$ cat config.mk
export PLATFORM = ihp-sg13g2
export DESIGN_NAME = conv2_feeder
export DESIGN_NICKNAME = d
export VERILOG_FILES = /design/src/rtl/conv2_feeder_pkg.sv /design/src/rtl/conv2_feeder_addr_gen.sv /design/src/rtl/conv2_feeder.sv
export SDC_FILE = /design/constraint.sdc
export NUM_CORES = 1
export LEC_CHECK = 0
export ABC_AREA = 0
export BUFFER_PORTS_ARGS = -buffer_cell sg13g2_buf_1
export CAP_MARGIN = 10
export CORE_MARGIN = 20
export CORE_UTILIZATION = 50
export DETAILED_ROUTE_END_ITERATION = 8
export GPL_ROUTABILITY_DRIVEN = 0
export PLACE_DENSITY = 0.79
export REMOVE_ABC_BUFFERS = 1
export SETUP_SLACK_MARGIN = 0.1
export SKIP_CTS_REPAIR_TIMING = 1
export SLEW_MARGIN = 0
export SYNTH_ARGS = -nofsm -noshare
export SYNTH_HDL_FRONTEND = slang
export SYNTH_SLANG_ARGS = --single-unit
$ cat constraint.sdc
create_clock -name clk -period 4.7 [get_ports clk]
set_input_delay 0.47 -clock clk [delete_from_list [all_inputs] [get_ports clk]]
set_output_delay 0.47 -clock clk [all_outputs]
set_load 0.01 [all_outputs]
$ cat src/rtl/conv2_feeder_pkg.sv
// Shared constants, FSM encoding and address helpers for the conv2 stream feeder.
package conv2_feeder_pkg;

    localparam int unsigned KERNEL   = 3;
    localparam int unsigned DATA_W   = 8;
    localparam int unsigned WEIGHT_W = 8;
    localparam int unsigned N_OUT    = 16;
    localparam int unsigned N_CH     = 30;
    localparam int unsigned N_POS    = 42;
    localparam int unsigned IN_LEN   = N_POS + KERNEL - 1;
    localparam int unsigned WROW_W   = WEIGHT_W * N_OUT;

    localparam int unsigned FM_AW    = $clog2(N_CH * IN_LEN);
    localparam int unsigned WR_AW    = $clog2(N_CH * KERNEL);
    localparam int unsigned CH_W     = $clog2(N_CH);
    localparam int unsigned POS_W    = $clog2(N_POS);
    localparam int unsigned K_W      = $clog2(KERNEL);

    typedef enum logic [2:0] {
        IDLE     = 3'd0,
        ISSUE    = 3'd1,
        DRAIN    = 3'd2,
        WAIT_END = 3'd3,
        DONE     = 3'd4
    } state_t;

    // One tap as delivered to the layer: sample plus its full weight row.
    typedef struct packed {
        logic [DATA_W-1:0] sample;
        logic [WROW_W-1:0] weights;
    } tap_t;

    function automatic logic [FM_AW-1:0] fm_addr_f(
        input logic [CH_W-1:0]  ch,
        input logic [POS_W-1:0] pos,
        input logic [K_W-1:0]   k
    );
        return FM_AW'(ch) * FM_AW'(IN_LEN) + FM_AW'(pos) + FM_AW'(k);
    endfunction

    function automatic logic [WR_AW-1:0] wr_addr_f(
        input logic [CH_W-1:0] ch,
        input logic [K_W-1:0]  k
    );
        return WR_AW'(ch) * WR_AW'(KERNEL) + WR_AW'(k);
    endfunction

endpackage

$ cat src/rtl/conv2_feeder_addr_gen.sv
// Channel/position/tap counters with registered feature and weight RAM addresses.
// Addresses and wrap flags are loaded from the next counter values so they track the counters.
module conv2_feeder_addr_gen
    import conv2_feeder_pkg::*;
(
    input  logic             clk,
    input  logic             rst_n,
    input  logic             i_clr,
    input  logic             i_adv,
    input  logic             i_k_inc,
    output logic [FM_AW-1:0] o_fm_addr,
    output logic [WR_AW-1:0] o_wr_addr,
    output logic             o_last_k,
    output logic             o_last_pos,
    output logic             o_last_ch
);

    logic [CH_W-1:0]  r_ch;
    logic [POS_W-1:0] r_pos;
    logic [K_W-1:0]   r_k;
    logic [CH_W-1:0]  w_ch_nxt;
    logic [POS_W-1:0] w_pos_nxt;
    logic [K_W-1:0]   w_k_nxt;
    logic [FM_AW-1:0] r_fm_addr;
    logic [WR_AW-1:0] r_wr_addr;
    logic             r_last_k;
    logic             r_last_pos;
    logic             r_last_ch;

    // Counter stepping: clear beats window advance beats tap increment.
    always_comb begin
        w_ch_nxt  = r_ch;
        w_pos_nxt = r_pos;
        w_k_nxt   = r_k;
        if (i_clr) begin
            w_ch_nxt  = '0;
            w_pos_nxt = '0;
            w_k_nxt   = '0;
        end else if (i_adv) begin
            w_k_nxt = '0;
            if (r_pos == POS_W'(N_POS - 1)) begin
                w_pos_nxt = '0;
                w_ch_nxt  = (r_ch == CH_W'(N_CH - 1)) ? '0 : r_ch + CH_W'(1);
            end else begin
                w_pos_nxt = r_pos + POS_W'(1);
            end
        end else if (i_k_inc) begin
            w_k_nxt = (r_k == K_W'(KERNEL - 1)) ? '0 : r_k + K_W'(1);
        end
    end

    always_ff @(posedge clk or negedge rst_n) begin
        if (!rst_n) begin
            r_ch       <= '0;
            r_pos      <= '0;
            r_k        <= '0;
            r_fm_addr  <= '0;
            r_wr_addr  <= '0;
            r_last_k   <= 1'b0;
            r_last_pos <= 1'b0;
            r_last_ch  <= 1'b0;
        end else begin
            r_ch       <= w_ch_nxt;
            r_pos      <= w_pos_nxt;
            r_k        <= w_k_nxt;
            r_fm_addr  <= fm_addr_f(w_ch_nxt, w_pos_nxt, w_k_nxt);
            r_wr_addr  <= wr_addr_f(w_ch_nxt, w_k_nxt);
            r_last_k   <= (w_k_nxt == K_W'(KERNEL - 1));
            r_last_pos <= (w_pos_nxt == POS_W'(N_POS - 1));
            r_last_ch  <= (w_ch_nxt == CH_W'(N_CH - 1));
        end
    end

    assign o_fm_addr  = r_fm_addr;
    assign o_wr_addr  = r_wr_addr;
    assign o_last_k   = r_last_k;
    assign o_last_pos = r_last_pos;
    assign o_last_ch  = r_last_ch;

endmodule

$ cat src/rtl/conv2_feeder.sv
// Conv2 stream source: issues KERNEL-tap windows from the feature and weight RAMs,
// waits for the layer's end pulse per convolution, and walks all channels and positions.
module conv2_feeder
    import conv2_feeder_pkg::*;
(
    input  logic                     clk,
    input  logic                     rst_n,
    input  logic                     start,
    input  logic                     abort,
    output logic [FM_AW-1:0]         fm_addr,
    output logic                     fm_rd,
    input  logic [DATA_W-1:0]        fm_rdata,
    output logic [WR_AW-1:0]         wr_addr,
    output logic                     wr_rd,
    input  logic [WROW_W-1:0]        wr_rdata,
    output logic signed [DATA_W-1:0] data_o,
    output logic                     valid_o,
    output logic                     w_en_o,
    output logic [WROW_W-1:0]        w_o,
    input  logic                     conv_end_i,
    output logic                     busy,
    output logic                     done,
    output logic                     err
);

    state_t r_state;
    state_t w_state_nxt;
    logic   r_drain_cnt;
    logic   w_drain_nxt;
    logic   r_err;
    logic   w_err_nxt;
    logic   w_clr;
    logic   w_adv;
    logic   w_k_inc;
    logic   w_last_k;
    logic   w_last_pos;
    logic   w_last_ch;
    logic   r_rd;
    logic   r_busy;
    logic   r_done;
    logic   r_pipe_vld;
    logic   r_valid;
    tap_t   r_tap;

    conv2_feeder_addr_gen u_addr_gen (
        .clk        (clk),
        .rst_n      (rst_n),
        .i_clr      (w_clr),
        .i_adv      (w_adv),
        .i_k_inc    (w_k_inc),
        .o_fm_addr  (fm_addr),
        .o_wr_addr  (wr_addr),
        .o_last_k   (w_last_k),
        .o_last_pos (w_last_pos),
        .o_last_ch  (w_last_ch)
    );

    always_ff @(posedge clk or negedge rst_n) begin
        if (!rst_n) begin
            r_state     <= IDLE;
            r_drain_cnt <= 1'b0;
            r_err       <= 1'b0;
        end else begin
            r_state     <= w_state_nxt;
            r_drain_cnt <= w_drain_nxt;
            r_err       <= w_err_nxt;
        end
    end

    // Sequencing; abort overrides everything, including a simultaneous start.
    always_comb begin
        w_state_nxt = r_state;
        w_drain_nxt = r_drain_cnt;
        w_err_nxt   = r_err;
        w_clr       = 1'b0;
        w_adv       = 1'b0;
        w_k_inc     = 1'b0;
        if (abort) begin
            w_state_nxt = IDLE;
            w_drain_nxt = 1'b0;
            w_clr       = 1'b1;
        end else begin
            unique case (r_state)
                IDLE: begin
                    if (start) begin
                        w_state_nxt = ISSUE;
                        w_clr       = 1'b1;
                        w_err_nxt   = 1'b0;
                    end
                end
                ISSUE: begin
                    if (conv_end_i) w_err_nxt = 1'b1;
                    if (w_last_k) begin
                        w_state_nxt = DRAIN;
                        w_drain_nxt = 1'b0;
                    end else begin
                        w_k_inc = 1'b1;
                    end
                end
                DRAIN: begin
                    if (conv_end_i) w_err_nxt = 1'b1;
                    w_drain_nxt = ~r_drain_cnt;
                    if (r_drain_cnt) w_state_nxt = WAIT_END;
                end
                WAIT_END: begin
                    if (conv_end_i) begin
                        if (w_last_pos && w_last_ch) begin
                            w_state_nxt = DONE;
                        end else begin
                            w_state_nxt = ISSUE;
                            w_adv       = 1'b1;
                        end
                    end
                end
                DONE: begin
                    w_state_nxt = IDLE;
                end
                default: begin
                    w_state_nxt = IDLE;
                end
            endcase
        end
    end

    // Registered status plus the two-stage read pipeline (RAM latency, then output capture).
    always_ff @(posedge clk or negedge rst_n) begin
        if (!rst_n) begin
            r_rd       <= 1'b0;
            r_busy     <= 1'b0;
            r_done     <= 1'b0;
            r_pipe_vld <= 1'b0;
            r_valid    <= 1'b0;
            r_tap      <= '0;
        end else begin
            r_rd   <= (w_state_nxt == ISSUE);
            r_busy <= (w_state_nxt == ISSUE) || (w_state_nxt == DRAIN) ||
                      (w_state_nxt == WAIT_END);
            r_done <= (w_state_nxt == DONE);
            if (abort) begin
                r_pipe_vld <= 1'b0;
                r_valid    <= 1'b0;
            end else begin
                r_pipe_vld <= r_rd;
                r_valid    <= r_pipe_vld;
                if (r_pipe_vld) begin
                    r_tap.sample  <= fm_rdata;
                    r_tap.weights <= wr_rdata;
                end
            end
        end
    end

    assign fm_rd   = r_rd;
    assign wr_rd   = r_rd;
    assign data_o  = r_tap.sample;
    assign w_o     = r_tap.weights;
    assign valid_o = r_valid;
    assign w_en_o  = r_valid;
    assign busy    = r_busy;
    assign done    = r_done;
    assign err     = r_err;

endmodule

-- Word level (Yosys, flattened, before mapping)
Cells that the tools add are included.
W data, S select, Z words.
- equality and inequality tests: 16
- shift operators: 0
- muxes and demuxes: 36
- reductions and logical operators: 10
- div/mod/pow operators: 0
- bitwise gates (word level): 2
- order comparisons: 0
- $add $sub $neg: 6
- $mul: 2
- operator list (cell ; count):
    $mux W5 ; 4
    $mux W3 ; 6
    $mux W6 ; 3
    $mux W1 ; 16
    $eq A3 B2 Y1 const B ; 4
    $eq A6 B6 Y1 const B ; 2
    $pmux W3 S4 ; 1
    $add A11 B2 Y11 ; 1
    $add A11 B6 Y11 ; 1
    $eq A5 B5 Y1 const B ; 2
    $mul A5 B4 Y9 const B ; 1
    $mux W2 ; 4
    $add A7 B2 Y7 ; 1
    $mul A5 B2 Y7 const B ; 1
    $add A6 B1 Y6 const B ; 1
    $eq A3 B1 Y1 const B ; 2
    $add A5 B1 Y5 const B ; 1
    $eq A2 B2 Y1 const B ; 2
    $pmux W1 S2 ; 2
    $reduce_and A2 Y1 ; 2
    $reduce_and A4 Y1 ; 1
    $eq A3 B3 Y1 const B ; 1
    $logic_not A3 Y1 ; 1
    $ne A3 B2 Y1 const B ; 1
    9 further kinds ; 11
- word-level logic and storage cells: 90
- bits of input ports: 141
- output and inout bits: 161
- bits in read-only memories: 0
- bits in latches: 0
- flip-flop bits (word level): 180
- memory bits (writable): 0
- memories: 0

-- Logic depth before layout (Yosys ltp)
Gate-level depths: netlist of the first run.
- depth in word-level cells: 10
- gate-level depth with buffers: 16
- depth with buffers taken out: 12

-- Hierarchy
From an unflattened synthesis of the first run, not the netlist that was laid out.
- cell total of the unflattened synthesis: 649
- area, all modules: 14799.6 µm²
- modules (own cells, without submodules) (module ; sequential area each (µm²) ; instances ; cells each ; area an instance (µm²)):
    conv2_feeder ; 7103.4 ; 1 ; 338 ; 10331.2
    conv2_feeder_addr_gen ; 1665.6 ; 1 ; 311 ; 4468.5

-- Least setup slack after synthesis of the first run
No wires, ideal clock.
- path type: input -> register
- start point: input conv_end_i
- end point: register u_addr_gen.r_fm_addr[9] (netlist: u_addr_gen.o_fm_addr[9])
- setup time: 0.123 ns
- arrival time: 2.165 ns
- stages: 15
- data required time: 4.577 ns
- setup slack: 2.411 ns
- path buffers: 5
- cells stage by stage: buf_1 -> and2_1 -> nand4_1 -> buf_2 -> nor4_1 -> a21o_1 -> buf_2 -> buf_8 -> nor2_1 -> a221oi_1 -> buf_1 -> xnor2_1 -> nor4_2 -> a21o_1 -> o21ai_1
- longest elaborated chain between the ends: 8
- elaborated cells between the ends (all ways): 12
- those cells by class: add/sub: 2; mul: 1; mux: 9
- ends and longest elaborated chain (element ; line ; source):
    start, declared ; conv2_feeder.sv:20 ; input logic conv_end_i,
    $mux W1 * ; conv2_feeder.sv:106 ; if (conv_end_i) begin
    $mux W1 * ; conv2_feeder.sv:83 ; unique case (r_state)
    $mux W1 * ; conv2_feeder.sv:78 ; if (abort) begin
    $mux W5 ; conv2_feeder_addr_gen.sv:39 ; end else if (i_adv) begin
    $mux W5 ; conv2_feeder_addr_gen.sv:35 ; if (i_clr) begin
    $mul A5 B4 Y9 ; conv2_feeder_pkg.sv:38 ; return FM_AW'(ch) * FM_AW'(IN_LEN) + FM_AW'(pos) + FM_AW'(k);
    $add A11 B6 Y11 ; conv2_feeder_pkg.sv:38 ;
    $add A11 B2 Y11 * ; conv2_feeder_pkg.sv:38 ;
    end signal, assigned ; conv2_feeder_addr_gen.sv:66 ; r_fm_addr <= fm_addr_f(w_ch_nxt, w_pos_nxt, w_k_nxt);
    end, declared ; conv2_feeder_addr_gen.sv:24 ; logic [FM_AW-1:0] r_fm_addr;
Every way passes the cells marked *; elsewhere a longest branch is shown, timed or not.
A chain may end at the register's enable or synchronous reset.

-- Worst setup path in the final report of the first run
- start point: register r_state[0]
- end point: register u_addr_gen.r_fm_addr[9] (netlist: u_addr_gen.o_fm_addr[9])
- longest elaborated chain between the ends: 8
- elaborated cells between the ends (all ways): 19
- those cells by class: add/sub: 2; mul: 1; eq/ne: 2; mux: 13; reduce/logical: 1
- ends and longest elaborated chain (element ; line ; source):
    start, declared ; conv2_feeder.sv:26 ; state_t r_state;
    start signal, assigned ; conv2_feeder.sv:64 ; r_state <= w_state_nxt;
    $eq A3 B2 Y1 ; conv2_feeder.sv:83 ;
    $mux W1 ; conv2_feeder.sv:83 ;
    $mux W1 ; conv2_feeder.sv:78 ;
    $mux W5 ; conv2_feeder_addr_gen.sv:39 ;
    $mux W5 ; conv2_feeder_addr_gen.sv:35 ;
    $mul A5 B4 Y9 ; conv2_feeder_pkg.sv:38 ;
    $add A11 B6 Y11 ; conv2_feeder_pkg.sv:38 ;
    $add A11 B2 Y11 * ; conv2_feeder_pkg.sv:38 ;
Marked as above.

==> results of run 1 <==
kinds of logic (layout without fill, tap and decap cells):
logic type / Yosys count / count (layout) / synth area share (%)
buffers and inverters: 69 / 449 / 4.422
AND/OR/NAND/NOR: 157 / 157 / 9.968
XOR/XNOR: 24 / 24 / 2.346
multiplexers: 145 / 145 / 17.71
flip-flops: 179 / 179 / 59.04
AO/OA/AOI/OAI: 93 / 93 / 6.509
sequential cells by signal, indices dropped and copies added, names as in the netlist, 2 cells and up:
register / count
w_o: 128
u_addr_gen.r_k: 2
u_addr_gen.o_fm_addr: 11
data_o: 8
r_state: 2
u_addr_gen.o_wr_addr: 7
u_addr_gen.r_pos: 6
u_addr_gen.r_ch: 5
worst max-delay path: stages (launching register included):
cell	delay, ns
dfrbpq_1	0.25
and2_1	0.19
and4_1	0.26
buf_1	0.19
nand4_1	0.29
nand2_2	0.15
buf_1	0.17
a21oi_1	0.09
a221oi_1	0.30
xnor2_1	0.16
nor4_2	0.20
a22oi_1	0.11
o21ai_1	0.10
final timing paths:
check	from	to
worst max-delay path	r_state[0]$_DFF_PN0_	u_addr_gen.o_fm_addr[9]$_DFF_PN0_
worst min-delay path	fm_rd$_DFF_PN0_	r_pipe_vld$_DFF_PN0_
worst max register to register	r_state[0]$_DFF_PN0_	u_addr_gen.o_fm_addr[9]$_DFF_PN0_
worst min register to register	fm_rd$_DFF_PN0_	r_pipe_vld$_DFF_PN0_
max in group asynchronous	rst_n	w_o[87]$_DFFE_PN0P_
min in group asynchronous	rst_n	done$_DFF_PN0_
synth_stat cells (all sizes together):
library cell / number / area (um2)
or2: 1 / 9.072
mux2: 145 / 2631
o21ai: 31 / 281.2
a21oi: 33 / 310.3
or4: 2 / 29.03
nand4: 10 / 108.9
nor2b: 10 / 97.98
nor2: 37 / 272.2
nand3b: 2 / 25.40
and3: 6 / 76.20
nor3: 14 / 134.3
or3: 4 / 50.80
dfrbpq: 179 / 8769
xnor2: 22 / 319.3
and2: 9 / 81.65
nand2b: 4 / 36.29
a22oi: 7 / 75.94
a21o: 11 / 139.7
nor4: 7 / 97.98
buf: 50 / 547.9
xor2: 2 / 29.03
a221oi: 11 / 159.7
nand2: 27 / 199.6
inv: 19 / 108.9
nand3: 16 / 145.2
and4: 8 / 116.1
where the power goes:
| part | switching, W | internal [W] |
|---|---|---|
| Combinational | 0.000264 | 0.000241 |
| Sequential | 0.0000893 | 0.00241 |
| Clock | 0.000486 | 0.00102 |
| Total | 0.000840 | 0.00366 |
through the flow:
step | utilization (%) | instance area, um2
final | 64.91 | 18550
after global routing | 64.91 | 18550
after CTS | 64.91 | 18550
after detailed placement | 59.40 | 16980
after global placement | 59.40 | 16980
after floorplan | - | 14300
routing by layer:
layer   GRT usage [%]  vias up  share of wire, %
Metal1              -     3262                 -
Metal2          25.40     3165                51
Metal4         0.1870        2               2.8
Metal5              0        -             0.025
Metal3          16.84      186                46
area by class of cell:
class / instances / area, um2
Timing Repair Buffer: 368 / 2671
Inverter: 19 / 108.9
Clock inverter: 13 / 70.76
Fill cell: 1318 / 10030
Sequential cell: 179 / 8769
Clock buffer: 49 / 1504
Multi-Input combinational cell: 419 / 5427
==> results.yml, run 1 <==
die:
  start_util_pct: 51.97
  rows: 44
  taps: 0
  die-area_mm2: 0.04509
  dieHeight_um: 212.4
  coreArea_mm2: 0.02858
  io_pins: 302
  die_w_um: 212.4
global_routing:
  grtUsageTotal_pct: 10.37
  first_global_vias: 6801
  antenna_found_initial: 0
  grt_max_degree: 17
  grt_first_pass_wirelength_um: 52560
  gr-total-overflow: 0
timing:
  min_period_ns: 2.601
  maxSlewHeadroom_pct: 82.03
  clock.fmax_mhz: 384.4
  setup_slack_ns: 2.099
  clock_skew_ns: 0.006607
  tightestPinTransition_ns: 0.4506
  rsz0062_at_grt: "no"
  fin_crit_sh_pct: 55.35
  whs_ns: 0.2907
  hold_violations: 0
  fin_tns_setup_ns: 0
  finalMaxSlewViolations: 0
  drv_fanout: 1
  final-setup-viol-count: 0
synthesis:
  synth.distinct_cells: 37
  netlist_area_mm2: 0.01485
  synth_seq_cells: 179
  avgSynthCellArea_um2: 22.27
  ys_warn_count: 1
  ys_seq_area_share_pct: 59.04
  syn_inst: 667
critical_path:
  start_kind: "register"
  cp_data_arrival_time_ns: 2.84
  cp_max_fo: 8
  ff2ff_path_depth: 12
  r2r_setup_slack_ns: 2.10
  cp-end-kind: "register"
  crit_type: "reg2reg"
  worstPathRequired_ns: 4.93
clocking:
  clk_latency_ns: 0.37
  clk_pin_slew_ns: 0.03
  cts-root-buf: "buf_8"
  clkSinkCount: 179
  cts_tree: "done"
  cts-htree-levels: 5
  cts.path.max_buffers: 3
  cts_buffers: 49
route:
  wl_per_cell_um: 34.62
  dr_wl_metal3_um: 16710
  wl_metal4_um: 1012
  drt_iter0_markers: 343
  routed_via_density: 6.318
  routed_wirelength_um: 36250
  first_pass_iters: 4
  route.detailed.drc: 0
  wl_metal2_um: 18510
  postRouteAntennaNets: 0
  vias: 6615
place:
  io_buffers: 301
  preCtsSetupSlack_ns: 1.893
  dpl.hpwl_um: 28430
  dp.cells: 985
hold_path:
  min_path_cells: 1
  hold_class: "reg2reg"
finish:
  num-nets-final: 1177
  diodes: 0
  fin_cells: 1047
  area_growth_pct: 24.90
  drive_above_1_share_pct: 5.826
  final_common_cell: "buf_1"
  layout_common_cells: "buf_1, dfrbpq_1, mux2_1, nor2_1, buf_8"
power:
  power.density_mw_per_mm2: 242.9
  p_total_w: 0.004505
  ir_drop_v: 0.002596
  p_leak_nw: 759.5
run_status:
  failed_checks: "fanout limit"
  status: "finished with violations"
flow_run:
  max_cap_violations: 0
Power figures use the tool's default switching activity.
==> run 2, diff against run 1 <==
==> constraint.sdc (replaced) <==
create_clock -name clk -period 2.7 [get_ports clk]
set_input_delay 0.27 -clock clk [delete_from_list [all_inputs] [get_ports clk]]
set_output_delay 0.27 -clock clk [all_outputs]
set_load 0.01 [all_outputs]
==> run 2 against run 1 <==
The flow still finishes with violations (fanout limit). Routed wire length up 2.7%. Clock power grew 76%. Total power rose by 75%. Global-route usage increased by 0.35 points. Core utilization grew 0.57 points. Worst setup slack lost 1.8 ns. Sequential share of layout area decreased by 0.41 points. Worst hold slack worse by 0.20 ns. Critical path type unchanged. Highest routed layer is now Metal4.
==> results.yml, run 2 (same netlist as run 1, synthesis figures left out) <==
route:
  postRouteAntennaNets: 0
  drt_iter0_markers: 324
  first_pass_iters: 6
  route.detailed.drc: 0
  routed_via_density: 6.375
  routed_wirelength_um: 37230
  vias: 6777
  wl_per_cell_um: 35.03
power:
  p_int_w: 0.006384
  p_leak_nw: 751.5
  power_frac_clock_pct: 33.5
  combPwrFrac_pct: 11.4
  ir_drop_v: 0.007044
  power.density_mw_per_mm2: 420.9
  p_sw_w: 0.001492
  swShare_pct: 18.94
  power_frac_seq_pct: 55.2
critical_path:
  crit_buf_inv: 1
  cp-end-kind: "register"
  crit_family: "simple AND/OR/NAND/NOR gates"
  start_kind: "register"
  max_stage_delay_ns: 0.33
  crit_slowest_cell: "nand4_1"
  worstPathRequired_ns: 2.93
  crit_type: "reg2reg"
  cp_data_arrival_time_ns: 2.64
  cp_max_fo: 8
  cp_cell_sequence: "and2_1, nand4_1, nor4_2, a21o_1, buf_1, and3_1, a22oi_1, xnor2_1, nor4_2, a22oi_1, o21ai_1"
global_routing:
  grtUsageTotal_pct: 10.72
  antenna_found_initial: 0
  grt_max_degree: 17
  first_global_vias: 6803
  gr-total-overflow: 0
  grt_first_pass_wirelength_um: 54480
timing:
  clock.fmax_mhz: 416.0
  drv_fanout: 1
  hold_violations: 0
  final-setup-viol-count: 0
  finalMaxSlewViolations: 0
  maxSlewHeadroom_pct: 78.97
  rsz0062_at_grt: "no"
  min_period_ns: 2.404
  fin_tns_setup_ns: 0
  clock_skew_ns: 0.01177
  fin_crit_sh_pct: 89.03
  tightestPinTransition_ns: 0.5273
clocking:
  cts_tree: "done"
  cts-root-buf: "buf_8"
  clk_pin_slew_ns: 0.03
  clk_latency_ns: 0.37
  cts-htree-levels: 5
  clkSinkCount: 179
  cts_buffers: 49
  cts.path.max_buffers: 3
finish:
  area_growth_pct: 26.00
  num-nets-final: 1193
  final_common_cell: "buf_1"
  largest_reg_flops: 128
  drive_above_1_share_pct: 6.679
  layout_common_cells: "buf_1, dfrbpq_1, mux2_1, nor2_1, buf_8"
  utilization_pct: 65.48
  diodes: 0
die:
  rows: 44
  taps: 0
  io_pins: 302
  die_w_um: 212.4
  die-area_mm2: 0.04509
  dieHeight_um: 212.4
  coreArea_mm2: 0.02858
  start_util_pct: 51.97
place:
  dpl.hpwl_um: 28810
  io_buffers: 301
run_status:
  status: "finished with violations"
  failed_checks: "fanout limit"
hold_path:
  hold_class: "in2reg"
flow_run:
  max_cap_violations: 0
## run 2: area by class of cell
class | instances | area (um2)
fill | 1319 | 9867
sequential | 179 | 8769
multi-input combinational | 419 | 5438
timing repair buffer | 384 | 2823
clock buffer | 49 | 1504
inverter | 19 | 108.9
clock inverter | 13 | 70.76
## run 2: worst register-to-register path, stage delays in order, from the launching register on
cell and delay [ns]:
dfrbpq_1 0.25, and2_1 0.19, nand4_1 0.33, nor4_2 0.26
a21o_1 0.23, buf_1 0.20, and3_1 0.16, a22oi_1 0.12
xnor2_1 0.13, nor4_2 0.19, a22oi_1 0.11, o21ai_1 0.10
## run 2: final timing paths
kind | from | to | slack (ns) | cells past startpoint
max in group asynchronous | rst_n | w_o[103]$_DFFE_PN0P_ | 1.68 | 5
worst min-delay path | wr_rdata[79] | w_o[79]$_DFFE_PN0P_ | 0.09 | 2
min in group asynchronous | rst_n | u_addr_gen.o_wr_addr[3]$_DFF_PN0_ | 0.21 | 1
worst min register to register | fm_rd$_DFF_PN0_ | r_pipe_vld$_DFF_PN0_ | 0.28 | 1
worst max register to register | r_state[0]$_DFF_PN0_ | u_addr_gen.o_fm_addr[9]$_DFF_PN0_ | 0.30 | 11
worst max-delay path | r_state[0]$_DFF_PN0_ | u_addr_gen.o_fm_addr[9]$_DFF_PN0_ | 0.30 | 11
## run 2: per-stage QoR
step           instances  hold WS (ns)  setup slack [ns]  total power [W]  area (um2)
4_1_cts             1063       0.06721            0.2757         0.007897       18700
3_3_place_gp        1001        0.2726            0.3426         0.005210       17130
2_1_floorplan        617        0.3057            -2.413         0.004803       14300
6_report            1063       0.09340            0.2962         0.007876       18710
5_1_grt             1063       0.06748            0.1388         0.008114       18710
3_5_place_dp        1001        0.2757            0.2110         0.005242       17130
## run 2: power groups by stage
| stage | Combinational, W | Clock [W] | Sequential, W |
|---|---|---|---|
| after global placement | 0.000875 | 0 | 0.00434 |
| after floorplan | 0.000361 | 0 | 0.00444 |
| after global routing | 0.000970 | 0.00277 | 0.00438 |
| after CTS | 0.000909 | 0.00265 | 0.00434 |
| after detailed placement | 0.000879 | 0 | 0.00436 |
| final | 0.000897 | 0.00264 | 0.00434 |
## run 2: per-layer routing
metal / vias to the layer above / global-route usage (%) / wire length [um]
Metal5: - / 0 / 0
Metal3: 201 / 17.31 / 17190
Metal2: 3284 / 26.53 / 19030
Metal1: 3292 / - / -
Metal4: 0 / 0.05905 / 1010
